==> src/rtl/cic_integrator_decimator_pkg.sv <==
// ----------------------------------------------------------------------------
// cic_pkg
//
// Shared definitions for the CIC decimation filter. Both the integrator half
// (cic_integrator_decimator) and the differentiator half (comb chain) use it.
//
// Contents:
//   CIC_* localparams   default filter configuration
//   cic_clog2()         ceiling log2, usable in constant expressions
//   cic_acc_width()     integrator register width: in_w + stages*clog2(rate)
//   cic_sext()          sign-extends the low 'width' bits of a value to 64 bits
// ----------------------------------------------------------------------------
package cic_pkg;

    localparam int CIC_IN_WIDTH  = 8;
    localparam int CIC_STAGES    = 3;
    localparam int CIC_RATE      = 8;
    localparam int CIC_OUT_WIDTH = 17;

    // Ceiling log2; clog2(1) = 0.
    function automatic int cic_clog2(input int value);
        int result;
        result = 0;
        while ((1 << result) < value) begin
            result++;
        end
        return result;
    endfunction

    // Register growth bound of a CIC filter: every integrator stage can grow
    // the magnitude by at most a factor of RATE.
    function automatic int cic_acc_width(input int in_w, input int stages, input int rate);
        return in_w + stages * cic_clog2(rate);
    endfunction

    // Sign-extends bits [width-1:0] of value to the full 64-bit result.
    // Callers narrow the result to their register width with a size cast.
    function automatic logic [63:0] cic_sext(input logic [63:0] value, input int width);
        logic [63:0] result;
        result = value;
        for (int i = 0; i < 64; i++) begin
            if (i >= width) begin
                result[i] = value[width-1];
            end
        end
        return result;
    endfunction

endpackage

==> src/rtl/cic_integrator_decimator_integrator.sv <==
// ----------------------------------------------------------------------------
// cic_integrator
//
// One CIC integrator stage: a WIDTH-bit accumulator that adds 'addend' on
// every enabled clock. Arithmetic wraps modulo 2^WIDTH, which is exactly what
// a CIC filter needs: the comb chain cancels the wrap as long as the register
// is at least as wide as the filter's worst-case gain requires.
//
// Ports:
//   clk     in   clock
//   rst_n   in   synchronous active-low reset, clears acc
//   en      in   accumulate this cycle
//   addend  in   WIDTH  value added to acc when en=1
//   acc     out  WIDTH  registered accumulator value
// ----------------------------------------------------------------------------
module cic_integrator #(
    parameter int WIDTH = 12
) (
    input  logic             clk,
    input  logic             rst_n,
    input  logic             en,
    input  logic [WIDTH-1:0] addend,
    output logic [WIDTH-1:0] acc
);

    // NOTE: the accumulator is state that must start from a known value, so
    // it sits under reset; a wrong start value would persist forever, since
    // an integrator never forgets.
    always_ff @(posedge clk) begin
        if (!rst_n) begin
            acc <= '0;
        end else if (en) begin
            acc <= acc + addend;
        end
    end

endmodule

==> src/rtl/cic_integrator_decimator.sv <==
// ----------------------------------------------------------------------------
// cic_integrator_decimator
//
// Front half of a CIC decimator: STAGES cascaded integrators running at the
// input sample rate, followed by a RATE:1 downsampler. It emits one scaled
// sample per RATE accepted inputs and a matching hold signal for the comb
// chain, so the combs advance only on decimated samples.
//
// Build option:
//   CIC_INTEG_ROUND_EN  when defined, the output scaling rounds half up
//                       (adds 2^(D-1) before dropping D LSBs). When not
//                       defined, the scaling truncates toward -inf.
//                       D = ACC_WIDTH - OUT_WIDTH; with D = 0 the option has
//                       no effect.
//
// Ports:
//   clk        in   clock
//   rst_n      in   synchronous active-low reset
//   in_valid   in   data_in carries a sample this cycle
//   data_in    in   IN_WIDTH      signed input sample
//   data_out   out  OUT_WIDTH     decimated, scaled integrator output (signed)
//   out_valid  out  one-cycle pulse: data_out was updated this cycle
//   hold       out  registered ~out_valid, holds the comb stages
//   phase      out  clog2(RATE)   decimation counter
// ----------------------------------------------------------------------------
module cic_integrator_decimator
    import cic_pkg::*;
#(
    parameter int IN_WIDTH  = CIC_IN_WIDTH,
    parameter int STAGES    = CIC_STAGES,
    parameter int RATE      = CIC_RATE,
    parameter int OUT_WIDTH = CIC_OUT_WIDTH
) (
    input  logic                      clk,
    input  logic                      rst_n,
    input  logic                      in_valid,
    input  logic [IN_WIDTH-1:0]       data_in,
    output logic [OUT_WIDTH-1:0]      data_out,
    output logic                      out_valid,
    output logic                      hold,
    output logic [$clog2(RATE)-1:0]   phase
);

    localparam int ACC_WIDTH = cic_acc_width(IN_WIDTH, STAGES, RATE);
    localparam int PH_WIDTH  = $clog2(RATE);
    localparam int D         = ACC_WIDTH - OUT_WIDTH;

`ifdef CIC_INTEG_ROUND_EN
    localparam bit ROUND_EN = 1'b1;
`else
    localparam bit ROUND_EN = 1'b0;
`endif

    // Half an output LSB, expressed in accumulator LSBs. Zero when there
    // are no discarded bits or rounding is disabled.
    localparam int RSH = (D > 0) ? D - 1 : 0;
    localparam logic [ACC_WIDTH-1:0] ROUND_BIAS =
        (ROUND_EN && (D > 0)) ? (ACC_WIDTH'(1) << RSH) : '0;

    localparam logic [PH_WIDTH-1:0] LAST_PHASE = PH_WIDTH'(RATE - 1);

    // Elaboration-time guards on the configuration.
    if (STAGES < 1 || STAGES > 6) begin : g_bad_stages
        $error("cic_integrator_decimator: STAGES must be 1..6");
    end
    if (RATE < 2) begin : g_bad_rate
        $error("cic_integrator_decimator: RATE must be >= 2");
    end
    if (OUT_WIDTH > ACC_WIDTH) begin : g_bad_out_width
        $error("cic_integrator_decimator: OUT_WIDTH must be <= ACC_WIDTH");
    end
    if (ACC_WIDTH > 64) begin : g_bad_acc_width
        $error("cic_integrator_decimator: ACC_WIDTH above 64 is not supported");
    end

    // ------------------------------------------------------------------
    // Integrator chain
    // ------------------------------------------------------------------
    logic [ACC_WIDTH-1:0] acc    [STAGES];
    logic [ACC_WIDTH-1:0] addend [STAGES];

    for (genvar k = 0; k < STAGES; k++) begin : g_stage
        if (k == 0) begin : g_first
            assign addend[k] = ACC_WIDTH'(cic_sext(64'(data_in), IN_WIDTH));
        end else begin : g_chain
            // Each stage adds the previous stage's registered value, so
            // all stages update together from pre-update values.
            assign addend[k] = acc[k-1];
        end

        cic_integrator #(
            .WIDTH (ACC_WIDTH)
        ) u_integrator (
            .clk    (clk),
            .rst_n  (rst_n),
            .en     (in_valid),
            .addend (addend[k]),
            .acc    (acc[k])
        );
    end

    // ------------------------------------------------------------------
    // Output scaling
    // ------------------------------------------------------------------
    // The decimated sample is the value the last integrator is about to
    // take, so out_valid lands one clock after the RATE-th sample rather
    // than two.
    logic [ACC_WIDTH-1:0] last_next;
    logic [ACC_WIDTH-1:0] last_rounded;
    logic [OUT_WIDTH-1:0] scaled;

    assign last_next    = acc[STAGES-1] + addend[STAGES-1];
    assign last_rounded = last_next + ROUND_BIAS;
    // A logical shift followed by narrowing keeps bits [ACC_WIDTH-1:D];
    // the sign bit of the result is the accumulator's sign bit.
    assign scaled       = OUT_WIDTH'(last_rounded >> D);

    // ------------------------------------------------------------------
    // Decimation counter and output register
    // ------------------------------------------------------------------
    logic frame_end;

    assign frame_end = in_valid && (phase == LAST_PHASE);

    // NOTE: registered state uses non-blocking assignments so every flop
    // samples values from before this edge, independent of statement order.
    always_ff @(posedge clk) begin
        if (!rst_n) begin
            phase     <= '0;
            data_out  <= '0;
            out_valid <= 1'b0;
            hold      <= 1'b1;
        end else begin
            out_valid <= frame_end;
            hold      <= ~frame_end;
            if (frame_end) begin
                data_out <= scaled;
            end
            if (in_valid) begin
                phase <= (phase == LAST_PHASE) ? '0 : phase + 1'b1;
            end
        end
    end

endmodule

==> config.mk <==
export PLATFORM = asap7
export DESIGN_NAME = cic_integrator_decimator
export DESIGN_NICKNAME = d
export VERILOG_FILES = /design/src/rtl/cic_integrator_decimator_pkg.sv /design/src/rtl/cic_integrator_decimator_integrator.sv /design/src/rtl/cic_integrator_decimator.sv
export SDC_FILE = /design/constraint.sdc
export NUM_CORES = 1
export LEC_CHECK = 0
export ABC_AREA = 0
export BUFFER_PORTS_ARGS = -buffer_cell BUFx2_ASAP7_75t_R
export CAP_MARGIN = 20
export CORE_MARGIN = 1.5
export CORE_UTILIZATION = 50
export CORNER = TC
export DETAILED_ROUTE_END_ITERATION = 8
export GPL_TIMING_DRIVEN = 1
export PLACE_DENSITY_LB_ADDON = 0.05
export SYNTH_ARGS = -nofsm -noshare
export SYNTH_HDL_FRONTEND = slang
export SYNTH_HIERARCHICAL = 1
export SYNTH_MINIMUM_KEEP_SIZE = 0
export SYNTH_SLANG_ARGS = --single-unit
==> constraint.sdc <==
# times in ps, capacitances in fF
create_clock -name clk -period 350 [get_ports clk]
set_input_delay 105 -clock clk [delete_from_list [all_inputs] [get_ports clk]]
set_output_delay 105 -clock clk [all_outputs]
set_load 2 [all_outputs]
==> out/metrics.cfg, run 1 <==
[worst_setup_path]
cp.required_ps = 406
crit_path_end_kind = flop
path_class = reg2reg
crit_path_max_fanout = 5
worst_r2r_endpoint = g_stage[2].u_integrator/acc[16]
rr_worst_depth = 12
worst_r2r_src = g_stage[1].u_integrator/acc[0]
critPathLaunchType = flop
critPathArrivalTime_ps = 429
reg2reg_slack_ps = -23

[drt]
wl_per_cell_microns = 1.94
number_of_design_rule_violations_left_after_detail_routing = 0
detail_route.wirelength_microns = 2270
vias = 8590
detail_route.first_pass.iterations = 4
avgViaCountPerCell = 7.35
initialDrtViolationCount = 239
postRouteAntennaNets = 0

[timing]
timing.final.hold_violations = 0
minimum_setup_slack_in_the_final_design_ps = -22.9
min_period_ps = 373
slew_headroom = 0.591
fin_crit_sh = 1.07
final.setup_skew_ps = 5.57
setup_total_negative_slack_ps = -194
maxClockFrequency_ghz = 2.68
final-max-slew-violation-count = 0
rsz0062_at_grt = true
worst_slew_pin_slew_ps = 131
setup_violations = 17

[run]
max_cap_viol_count = 0

[layout]
finalNonFillerCells = 1168
layout.core_utilization = 0.585
finalNetCount = 1070
layout.area.seq_sq_um = 21.3
antenna_diode_count = 0
multi_input_area_sq_um = 80.3
fillers = 1154
flow.area_growth_from_synthesis_pct = 14.7
post_route_cells_drive_above_1_share = 0.513

[logic_synthesis]
synth_seq_cells = 73
synth.yosys.seq_area_share = 0.194
syn_avg_cell_area_sq_um = 0.120
yosys_warnings = 35
yosysUniqueCellTypes = 48
postSynth.asyncResetShare = 0
synthesis.area_sq_um = 110
yosys-top-cells-area = DFFHQNx1_ASAP7_75t_R 19%, XNOR2x2_ASAP7_75t_R 8.0%, AND2x2_ASAP7_75t_R 7.4%
synthFlopType = DFFHQNx1_ASAP7_75t_R
synth_fp_nets = 935
synth_most_common_cell = AND2x2_ASAP7_75t_R
post-synth-top-area-cell = DFFHQNx1_ASAP7_75t_R
synth_top_cells_by_count = 93 x AND2x2_ASAP7_75t_R, 77 x INVx1_ASAP7_75t_R, 73 x DFFHQNx1_ASAP7_75t_R, 66 x AND3x1_ASAP7_75t_R, 55 x XNOR2x2_ASAP7_75t_R
netlist.area_leader.share = 0.194
netlist_instances = 920

[global_routing]
global_route.overflow_total = 0
grt_first_pass_wirelength_microns = 3730
pin_count_of_the_biggest_net_entering_global_routing = 50
grt_pass1_vias = 8280
grtUsageTotal = 0.0857

[floorplanning]
io_pins = 33
rows = 54
placeableCoreArea_sq_um = 216
die_w_microns = 17.8
die_area_sq_um = 318
die-height_microns = 17.8
initial_utilization = 0.510

[status]
status = finished, violations left
violated_checks = setup timing

[placed_design]
placedCellCount = 1139
port_buffers = 32
detailedPlacementHpwl_microns = 1770
place_ws_ps = -58.0
gp_routability_congestion = 0.572

[clocking]
cts_buffers = 9
clock_tree.root_cell = BUFx4_ASAP7_75t_R
cts.clk_slew.worst_paths_ps = 30
holdBufCountCts = 0
clkSinkCount = 73
cts_buffer_depth = 2
worstSkewPairLatency_ps = 67
cts_tree = done
cts-htree-levels = 3

[power]
vdd_drop_max_mv = 2.25
p_total_uw = 992
cellLeakagePower_nw = 130
p_per_area_mw_per_mm2 = 7870

[min_path]
hold_path_depth = 1
hp-class = reg2reg
holdPathEnd = data_out[1]
hold_path_start = data_out[1]

[cells by family (layout without fill, tap and decap cells)]
group | Yosys count | after routing | share of synthesized area
simple gates | 343 | 343 | 0.290
flops | 73 | 73 | 0.194
compound gates | 227 | 227 | 0.254
buf+inv | 149 | 289 | 0.0781
fa+ha+maj | 27 | 27 | 0.0353
xor+xnor | 101 | 101 | 0.149
[power by group]
part           total (mW)  internal [mW]  leakage (nW)  switching, mW
Clock               0.179         0.0689          2.11          0.110
Sequential          0.309          0.284          16.2         0.0245
Combinational       0.505          0.260           112          0.245
[area by class of cell]
class	instances	area share
Sequential cell	73	0.169
Clock inverter	6	0.00636
Inverter	119	0.0467
Multi-Input combinational cell	698	0.637
Clock buffer	10	0.00890
Tap cell	108	0.0250
Timing Repair Buffer	154	0.108
[timing repair]
| item | in CTS | in global routing |
|---|---|---|
| endpoints found under the setup margin | 15 | 21 |
| gates resized for setup | 3 | 3 |
| gates cloned | 0 | 0 |
| pin swaps | 19 | 21 |
| setup buffers | 4 | 9 |
[sequential cells by signal, summed over array words and instances (netlist names)]
register and cells:
hold 1, data_out 17, phase 3, g_stage.u_integrator/acc 51
out_valid 1
[per-layer routing]
| metal | GRT usage | wire length (microns) | vias up |
|---|---|---|---|
| M4 | 0.0147 | 124 | 42 |
| M5 | 0.0151 | 32 | 0 |
| M2 | 0.185 | 894 | 4709 |
| M3 | 0.195 | 1220 | 349 |
| M7 | 0 | 0 | - |
| M1 | - | - | 3490 |
| M6 | 0 | 0 | 0 |
[worst max-delay path: stages, from the launching register on]
cell,delay [ps]
DFFHQNx1_ASAP7_75t_R,63
INVx2_ASAP7_75t_R,20
BUFx3_ASAP7_75t_R,23
AND2x4_ASAP7_75t_R,18
FAx1_ASAP7_75t_R,25
INVx1_ASAP7_75t_R,13
MAJx3_ASAP7_75t_R,31
MAJx2_ASAP7_75t_R,28
AO21x2_ASAP7_75t_R,32
AO21x1_ASAP7_75t_R,26
XOR2x2_ASAP7_75t_R,35
AND3x1_ASAP7_75t_R,25
OA21x2_ASAP7_75t_R,21
[through the flow]
stage               hold slack, ps  instance area (sq um)
floorplan                     51.2                    110
finish                        53.5                    126
detailed placement            53.9                    123
global placement              52.8                    123
CTS                           53.9                    125
global route                  55.9                    126
[how the worst max path moves through the flow]
stage | startpoint | to | slack (ps) | depth (start not counted)
finish | g_stage[1].u_integrator/acc[0] | g_stage[2].u_integrator/acc[16] | -23 | 12
floorplan | data_in[0] | g_stage[0].u_integrator/acc[16] | -32 | 10
detailed placement | data_in[0] | g_stage[0].u_integrator/acc[16] | -58 | 11
global route | g_stage[1].u_integrator/acc[0] | data_out[14] | -33 | 10
CTS | g_stage[1].u_integrator/acc[0] | data_out[14] | -17 | 10
global placement | data_in[0] | g_stage[0].u_integrator/acc[16] | -57 | 11
[placed cells by master (no fill, tap or decap), types with 32 or more instances in the layout]
master | Yosys | routed
AOI21x1_ASAP7_75t_R | 36 | 36
BUFx3_ASAP7_75t_R | 10 | 112
NAND2x1_ASAP7_75t_R | 54 | 54
XNOR2x2_ASAP7_75t_R | 55 | 55
INVx2_ASAP7_75t_R | 42 | 47
AND3x1_ASAP7_75t_R | 66 | 66
INVx1_ASAP7_75t_R | 77 | 72
DFFHQNx1_ASAP7_75t_R | 73 | 73
OR3x1_ASAP7_75t_R | 32 | 32
BUFx2_ASAP7_75t_R | 14 | 32
AND2x2_ASAP7_75t_R | 93 | 89
Power figures use the tool's default switching activity.
==> run 2: changes to the inputs <==
--- a/config.mk
+++ b/config.mk
@@ -8,8 +8,10 @@
 export ABC_AREA = 0
 export BUFFER_PORTS_ARGS = -buffer_cell BUFx2_ASAP7_75t_R
 export CAP_MARGIN = 20
+export CELL_PAD_IN_SITES_DETAIL_PLACEMENT = 1
+export CELL_PAD_IN_SITES_GLOBAL_PLACEMENT = 1
 export CORE_MARGIN = 1.5
-export CORE_UTILIZATION = 50
+export CORE_UTILIZATION = 45
 export CORNER = TC
 export DETAILED_ROUTE_END_ITERATION = 8
 export GPL_TIMING_DRIVEN = 1
==> out/metrics.cfg, run 2 (synthesis results as in run 1) <==
[power]
power.combinational.fraction = 0.506  ; -0.003
p_int_uw = 614  ; about the same
clock_power_share = 0.182  ; +0.002
p_per_area_mw_per_mm2 = 7870  ; about the same
netSwitchingPower_uw = 386  ; +1.9%
vdd_drop_max_mv = 2.47  ; +9.8%
sw_frac_of_total = 0.386  ; +0.00421
cellLeakagePower_nw = 132  ; +1.1%
p_total_mw = 1.00  ; +0.78%
power.sequential.fraction = 0.312  ; about the same

[timing]
slew_headroom = 0.736  ; +0.145
timing.final.hold_violations = 0  ; unchanged
final-max-slew-violation-count = 0  ; unchanged
setup_violations = 13  ; -4
maxClockFrequency_ghz = 2.78  ; +3.7%
minimum_setup_slack_in_the_final_design_ps = -9.47  ; +13.4 ps
fin_crit_sh = 1.03  ; -0.0384
setup_total_negative_slack_ps = -57.9  ; +136 ps
rsz0062_at_grt = true
worst_slew_pin_slew_ps = 84.6  ; -46.4 ps
final.setup_skew_ps = 5.70  ; +0.122 ps
min_period_ps = 359  ; -13.4 ps
whs_ps = 52.9  ; -0.657 ps

[drt]
initialDrtViolationCount = 162  ; -32%
wl_per_cell_microns = 2.13  ; +9.8%
postRouteAntennaNets = 0  ; unchanged
number_of_design_rule_violations_left_after_detail_routing = 0  ; unchanged
detail_route.first_pass.iterations = 4  ; unchanged
vias = 8620  ; +0.35%
detail_route.wirelength_microns = 2520  ; +11%
avgViaCountPerCell = 7.31  ; -0.67%

[clocking]
cts_tree = done
worstSkewPairLatency_ps = 68  ; about the same
clock_tree.root_cell = BUFx4_ASAP7_75t_R
cts_buffer_depth = 2  ; unchanged
cts.clk_slew.worst_paths_ps = 30  ; about the same
holdBufCountCts = 0  ; unchanged
clkSinkCount = 73  ; unchanged
cts_buffers = 9  ; unchanged
cts-htree-levels = 3  ; unchanged

[worst_setup_path]
path_depth = 11  ; -1
critPathMaxStageDelay_ps = 62  ; about the same
crit_path_max_fanout = 5  ; unchanged
chain_of_cells_forming_the_critical_path = INVx2 -> AND2x4 -> FAx1 -> INVx1 -> MAJx3 -> MAJx2 -> AO21x2 -> AO21x1 -> XOR2x2 -> AND3x1 -> OA21x2
cpLargestDelayFamily = adder cells
rr_worst_depth = 11  ; -1
cp.required_ps = 406  ; about the same
crit_path_end_kind = flop
critPathArrivalTime_ps = 415  ; -14 ps
path_class = reg2reg
critPathLaunchType = flop
slowest_cell_on_the_critical_path = DFFHQNx1_ASAP7_75t_R
path_buf_inv = 2  ; -1

[floorplanning]
placeableCoreArea_sq_um = 240  ; +11%
initial_utilization = 0.458  ; -0.0519
die_area_sq_um = 347  ; +9.2%
die_w_microns = 18.6  ; +4.5%
rows = 57  ; +5.6%
io_pins = 33  ; unchanged
die-height_microns = 18.6  ; +4.5%

[layout]
post_route_cells_drive_above_1_share = 0.516  ; +0.00274
antenna_diode_count = 0  ; unchanged
finalNonFillerCells = 1180  ; +1.0%
most-common-layout-cells = 115 x BUFx3_ASAP7_75t_R, 89 x AND2x2_ASAP7_75t_R, 73 x DFFHQNx1_ASAP7_75t_R, 72 x INVx1_ASAP7_75t_R, 66 x AND3x1_ASAP7_75t_R
fillers = 1764  ; +53%
layout_commonest_cell = BUFx3_ASAP7_75t_R
flow.area_growth_from_synthesis_pct = 15.6
biggestRegsByFlops = g_stage.u_integrator/acc x51, data_out x17, phase x3
largest_register_ffs = 51  ; unchanged
largest_reg_by_ff_count = g_stage.u_integrator/acc
finalNetCount = 1076  ; +0.56%

[global_routing]
grt_first_pass_wirelength_microns = 4110  ; +10%
grt_pass1_vias = 8766  ; +5.9%
grtUsageTotal = 0.0886  ; +0.00284
global_route.overflow_total = 0  ; unchanged
pin_count_of_the_biggest_net_entering_global_routing = 34  ; -32%

[run]
max_cap_viol_count = 0  ; unchanged

[placed_design]
placedCellCount = 1150  ; +0.97%
detailedPlacementHpwl_microns = 1980  ; +12%
port_buffers = 32  ; unchanged
gp_routability_congestion = 0.566  ; -1.2%

[min_path]
hold_path_depth = 1  ; unchanged
hp-class = reg2reg

[status]
status = finished, violations left
violated_checks = setup timing

==> run 2: path summary, 6_finish.rpt <==
kind | start | endpoint | slack (ps)
setup reg to reg | g_stage[1].u_integrator/acc[0] | g_stage[1].u_integrator/acc[16] | -9
setup / recovery | g_stage[1].u_integrator/acc[0] | g_stage[1].u_integrator/acc[16] | -9
hold reg to reg | data_out[1] | data_out[1] | 53
hold / removal | data_out[1] | data_out[1] | 53
==> run 2: routing by layer <==
layer | vias to the layer above | GRT usage | routed length [microns]
M1 | 3502 | - | -
M2 | 4844 | 0.185 | 994
M3 | 241 | 0.209 | 1390
M4 | 33 | 0.0120 | 97
M5 | 0 | 0.0162 | 35
M6 | 0 | 0 | 0
M7 | - | 0 | 0
==> run 2: power by group through the flow <==
stage | clock, mW | sequential, mW | combinational (mW)
after floorplan | 0 | 0.323 | 0.400
after global placement | 0 | 0.322 | 0.492
after detailed placement | 0 | 0.323 | 0.501
after CTS | 0.183 | 0.312 | 0.506
after global routing | 0.190 | 0.314 | 0.529
final | 0.182 | 0.312 | 0.507
==> run 2: final cells by class <==
class                           instances  area, sq um  share of cell area
Inverter                              119         5.90              0.0465
Multi-Input combinational cell        698         80.3               0.632
Tap cell                              114         3.32              0.0262
Sequential cell                        73         21.3               0.168
Timing Repair Buffer                  160         14.3               0.112
Clock buffer                           10         1.12             0.00884
Clock inverter                          6        0.816             0.00643
==> run 2: worst reg2reg max path, stage delays in order (launching register included) <==
cell and delay [ps]:
DFFHQNx1_ASAP7_75t_R 62, INVx2_ASAP7_75t_R 21, AND2x4_ASAP7_75t_R 25, FAx1_ASAP7_75t_R 26
INVx1_ASAP7_75t_R 14, MAJx3_ASAP7_75t_R 32, MAJx2_ASAP7_75t_R 30, AO21x2_ASAP7_75t_R 31
AO21x1_ASAP7_75t_R 27, XOR2x2_ASAP7_75t_R 35, AND3x1_ASAP7_75t_R 25, OA21x2_ASAP7_75t_R 21
==> run 2: stage by stage <==
step	worst slack, ps	cell area [sq um]	util
detailed placement	-62.6	124	0.515
global placement	-58.8	124	0.515
CTS	-9.14	127	0.527
global route	-19.2	127	0.529
finish	-9.47	127	0.529
floorplan	-32.4	110	-
==> run 2: what timing repair did <==
item / in CTS / in global routing
pin swaps: 23 / 4
gates cloned: 0 / 0
setup buffers: 10 / 4
gates resized for setup: 5 / 2
setup endpoints to repair: 18 / 22
==> run 3: changes to the inputs <==
--- a/config.mk
+++ b/config.mk
@@ -16,6 +16,7 @@
 export DETAILED_ROUTE_END_ITERATION = 8
 export GPL_TIMING_DRIVEN = 1
 export PLACE_DENSITY_LB_ADDON = 0.05
+export SKIP_CTS_REPAIR_TIMING = 1
 export SYNTH_ARGS = -nofsm -noshare
 export SYNTH_HDL_FRONTEND = slang
 export SYNTH_HIERARCHICAL = 1
==> out/metrics.cfg, run 3 (synthesis results as in run 1) <==
[worst_setup_path]
worst_setup_path_startpoint = g_stage[1].u_integrator/acc[0]
crit_path_end_kind = flop
worst_r2r_src = g_stage[1].u_integrator/acc[0]
cp.required_ps = 416  ; +10 ps
rr_worst_depth = 11  ; unchanged
path_class = reg2reg
critPathLaunchType = flop
crit_path_max_fanout = 6  ; +1
reg2reg_slack_ps = -11  ; -2 ps
critPathArrivalTime_ps = 428  ; +12 ps
worst_r2r_endpoint = data_out[16]

[run]
max_cap_viol_count = 0  ; unchanged

[drt]
wl_m3_microns = 1390  ; -0.14%
postRouteAntennaNets = 0  ; unchanged
initialDrtViolationCount = 180  ; +11%
wl_per_cell_microns = 2.14  ; +0.14%
avgViaCountPerCell = 7.35  ; +0.68%
m4_wirelength_microns = 97  ; unchanged
number_of_design_rule_violations_left_after_detail_routing = 0  ; unchanged
vias = 8649  ; +0.34%
m2_length_microns = 991  ; -0.30%
detail_route.first_pass.iterations = 5  ; +1
detail_route.wirelength_microns = 2510  ; -0.20%

[layout]
layout_commonest_cell = BUFx3_ASAP7_75t_R
largest_register_ffs = 51  ; unchanged
finalNetCount = 1072  ; -0.37%
post_route_cells_drive_above_1_share = 0.514  ; -0.00182
flow.area_growth_from_synthesis_pct = 15.2
antenna_diode_count = 0  ; unchanged
biggestRegsByFlops = g_stage.u_integrator/acc x51, data_out x17, phase x3
most-common-layout-cells = 111 x BUFx3_ASAP7_75t_R, 89 x AND2x2_ASAP7_75t_R, 73 x DFFHQNx1_ASAP7_75t_R, 72 x INVx1_ASAP7_75t_R, 66 x AND3x1_ASAP7_75t_R
finalNonFillerCells = 1176  ; -0.34%
largest_reg_by_ff_count = g_stage.u_integrator/acc

[global_routing]
grt_pass1_vias = 8710  ; -0.64%
pin_count_of_the_biggest_net_entering_global_routing = 34  ; unchanged
global_route.overflow_total = 0  ; unchanged
grtUsageTotal = 0.0881  ; -0.000534
grt_first_pass_wirelength_microns = 4080  ; -0.58%

[placed_design]
place_ws_ps = -62.6  ; unchanged
detailedPlacementHpwl_microns = 1980  ; unchanged
port_buffers = 32  ; unchanged
placedCellCount = 1150  ; unchanged
gp_routability_congestion = 0.566  ; unchanged

[power]
netSwitchingPower_uw = 386  ; -0.11%
power.sequential.fraction = 0.312  ; about the same
cellLeakagePower_nw = 131  ; -0.60%
vdd_drop_max_mv = 2.48  ; +0.36%
p_per_area_mw_per_mm2 = 7890  ; +0.19%
sw_frac_of_total = 0.386  ; about the same
clock_power_share = 0.181  ; about the same
p_int_uw = 614  ; about the same
power.combinational.fraction = 0.506  ; about the same

[min_path]
hp-class = reg2reg
holdPathEnd = data_out[1]
hold_path_depth = 1  ; unchanged
hold_path_start = data_out[1]

[floorplanning]
placeableCoreArea_sq_um = 240  ; unchanged
die_w_microns = 18.6  ; unchanged
initial_utilization = 0.458  ; unchanged
die_area_sq_um = 347  ; unchanged
io_pins = 33  ; unchanged
die-height_microns = 18.6  ; unchanged
rows = 57  ; unchanged

[clocking]
cts-htree-levels = 3  ; unchanged
cts_buffers = 9  ; unchanged
worstSkewPairLatency_ps = 68  ; about the same
clock_tree.root_cell = BUFx4_ASAP7_75t_R
clkSinkCount = 73  ; unchanged
cts_buffer_depth = 2  ; unchanged
cts_tree = done
cts.clk_slew.worst_paths_ps = 30  ; about the same

[timing]
min_period_ps = 361  ; +2.03 ps
whs_ps = 52.9  ; +0.000900 ps
maxClockFrequency_ghz = 2.77  ; -0.56%
rsz0062_at_grt = true
setup_violations = 17  ; +4
minimum_setup_slack_in_the_final_design_ps = -11.5  ; -2.03 ps
timing.final.hold_violations = 0  ; unchanged
final.setup_skew_ps = 5.44  ; -0.255 ps
slew_headroom = 0.747  ; +0.0114
fin_crit_sh = 1.03  ; +0.00579
final-max-slew-violation-count = 0  ; unchanged
worst_slew_pin_slew_ps = 81.0  ; -3.64 ps

[status]
violated_checks = setup timing
status = finished, violations left

==> run 3: cell types whose count changed in the layout (fill, tap and decap cells not counted) <==
cell               delta
BUFx3_ASAP7_75t_R     -4
==> run 3: critical path: stages (launching register included) <==
cell,delay (ps)
DFFHQNx1_ASAP7_75t_R,62
INVx2_ASAP7_75t_R,22
BUFx6f_ASAP7_75t_R,24
AND2x4_ASAP7_75t_R,18
FAx1_ASAP7_75t_R,19
INVx1_ASAP7_75t_R,18
MAJx2_ASAP7_75t_R,32
OA211x2_ASAP7_75t_R,36
OR5x2_ASAP7_75t_R,59
BUFx6f_ASAP7_75t_R,26
AND3x1_ASAP7_75t_R,15
OR3x1_ASAP7_75t_R,28
==> run 3: final cells by class <==
type / instances / area [sq um]
sequential: 73 / 21.3
multi-input combinational: 698 / 80.3
fill: 1761 / 113
clock buffer: 10 / 1.12
timing repair buffer: 156 / 13.9
inverter: 119 / 5.90
tap: 114 / 3.32
clock inverter: 6 / 0.816
==> run 3: routing by layer <==
layer	vias up	GRT usage	share of wire
M2	4878	0.185	0.39
M7	-	0	0
M3	247	0.207	0.55
M4	31	0.0120	0.039
M6	0	0	0
M5	0	0.0162	0.014
M1	3493	-	-
==> run 3: power groups by stage <==
stage | sequential, mW | clock (mW) | combinational (mW)
final | 0.312 | 0.181 | 0.506
after global routing | 0.314 | 0.190 | 0.529
after CTS | 0.312 | 0.183 | 0.502
after detailed placement | 0.323 | 0 | 0.501
after global placement | 0.322 | 0 | 0.492
after floorplan | 0.323 | 0 | 0.400
==> run 3: worst max path at each step <==
stage	slack, ps	depth (start not counted)	endpoint
6_report	-11	11	data_out[16]
5_1_grt	-20	11	g_stage[1].u_integrator/acc[16]
2_1_floorplan	-32	10	g_stage[0].u_integrator/acc[16]
3_3_place_gp	-59	11	g_stage[0].u_integrator/acc[16]
3_5_place_dp	-63	11	g_stage[0].u_integrator/acc[16]
4_1_cts	-29	10	data_out[14]
==> run 3: per-stage QoR <==
stage / total power [mW] / setup TNS, ps / utilization / instance area (sq um)
2_1_floorplan: 0.723 / -147 / - / 110
3_3_place_gp: 0.813 / -472 / 0.515 / 124
3_5_place_dp: 0.823 / -590 / 0.515 / 124
4_1_cts: 0.997 / -259 / 0.523 / 126
5_1_grt: 1.03 / -247 / 0.528 / 127
6_report: 0.999 / -85.2 / 0.528 / 127
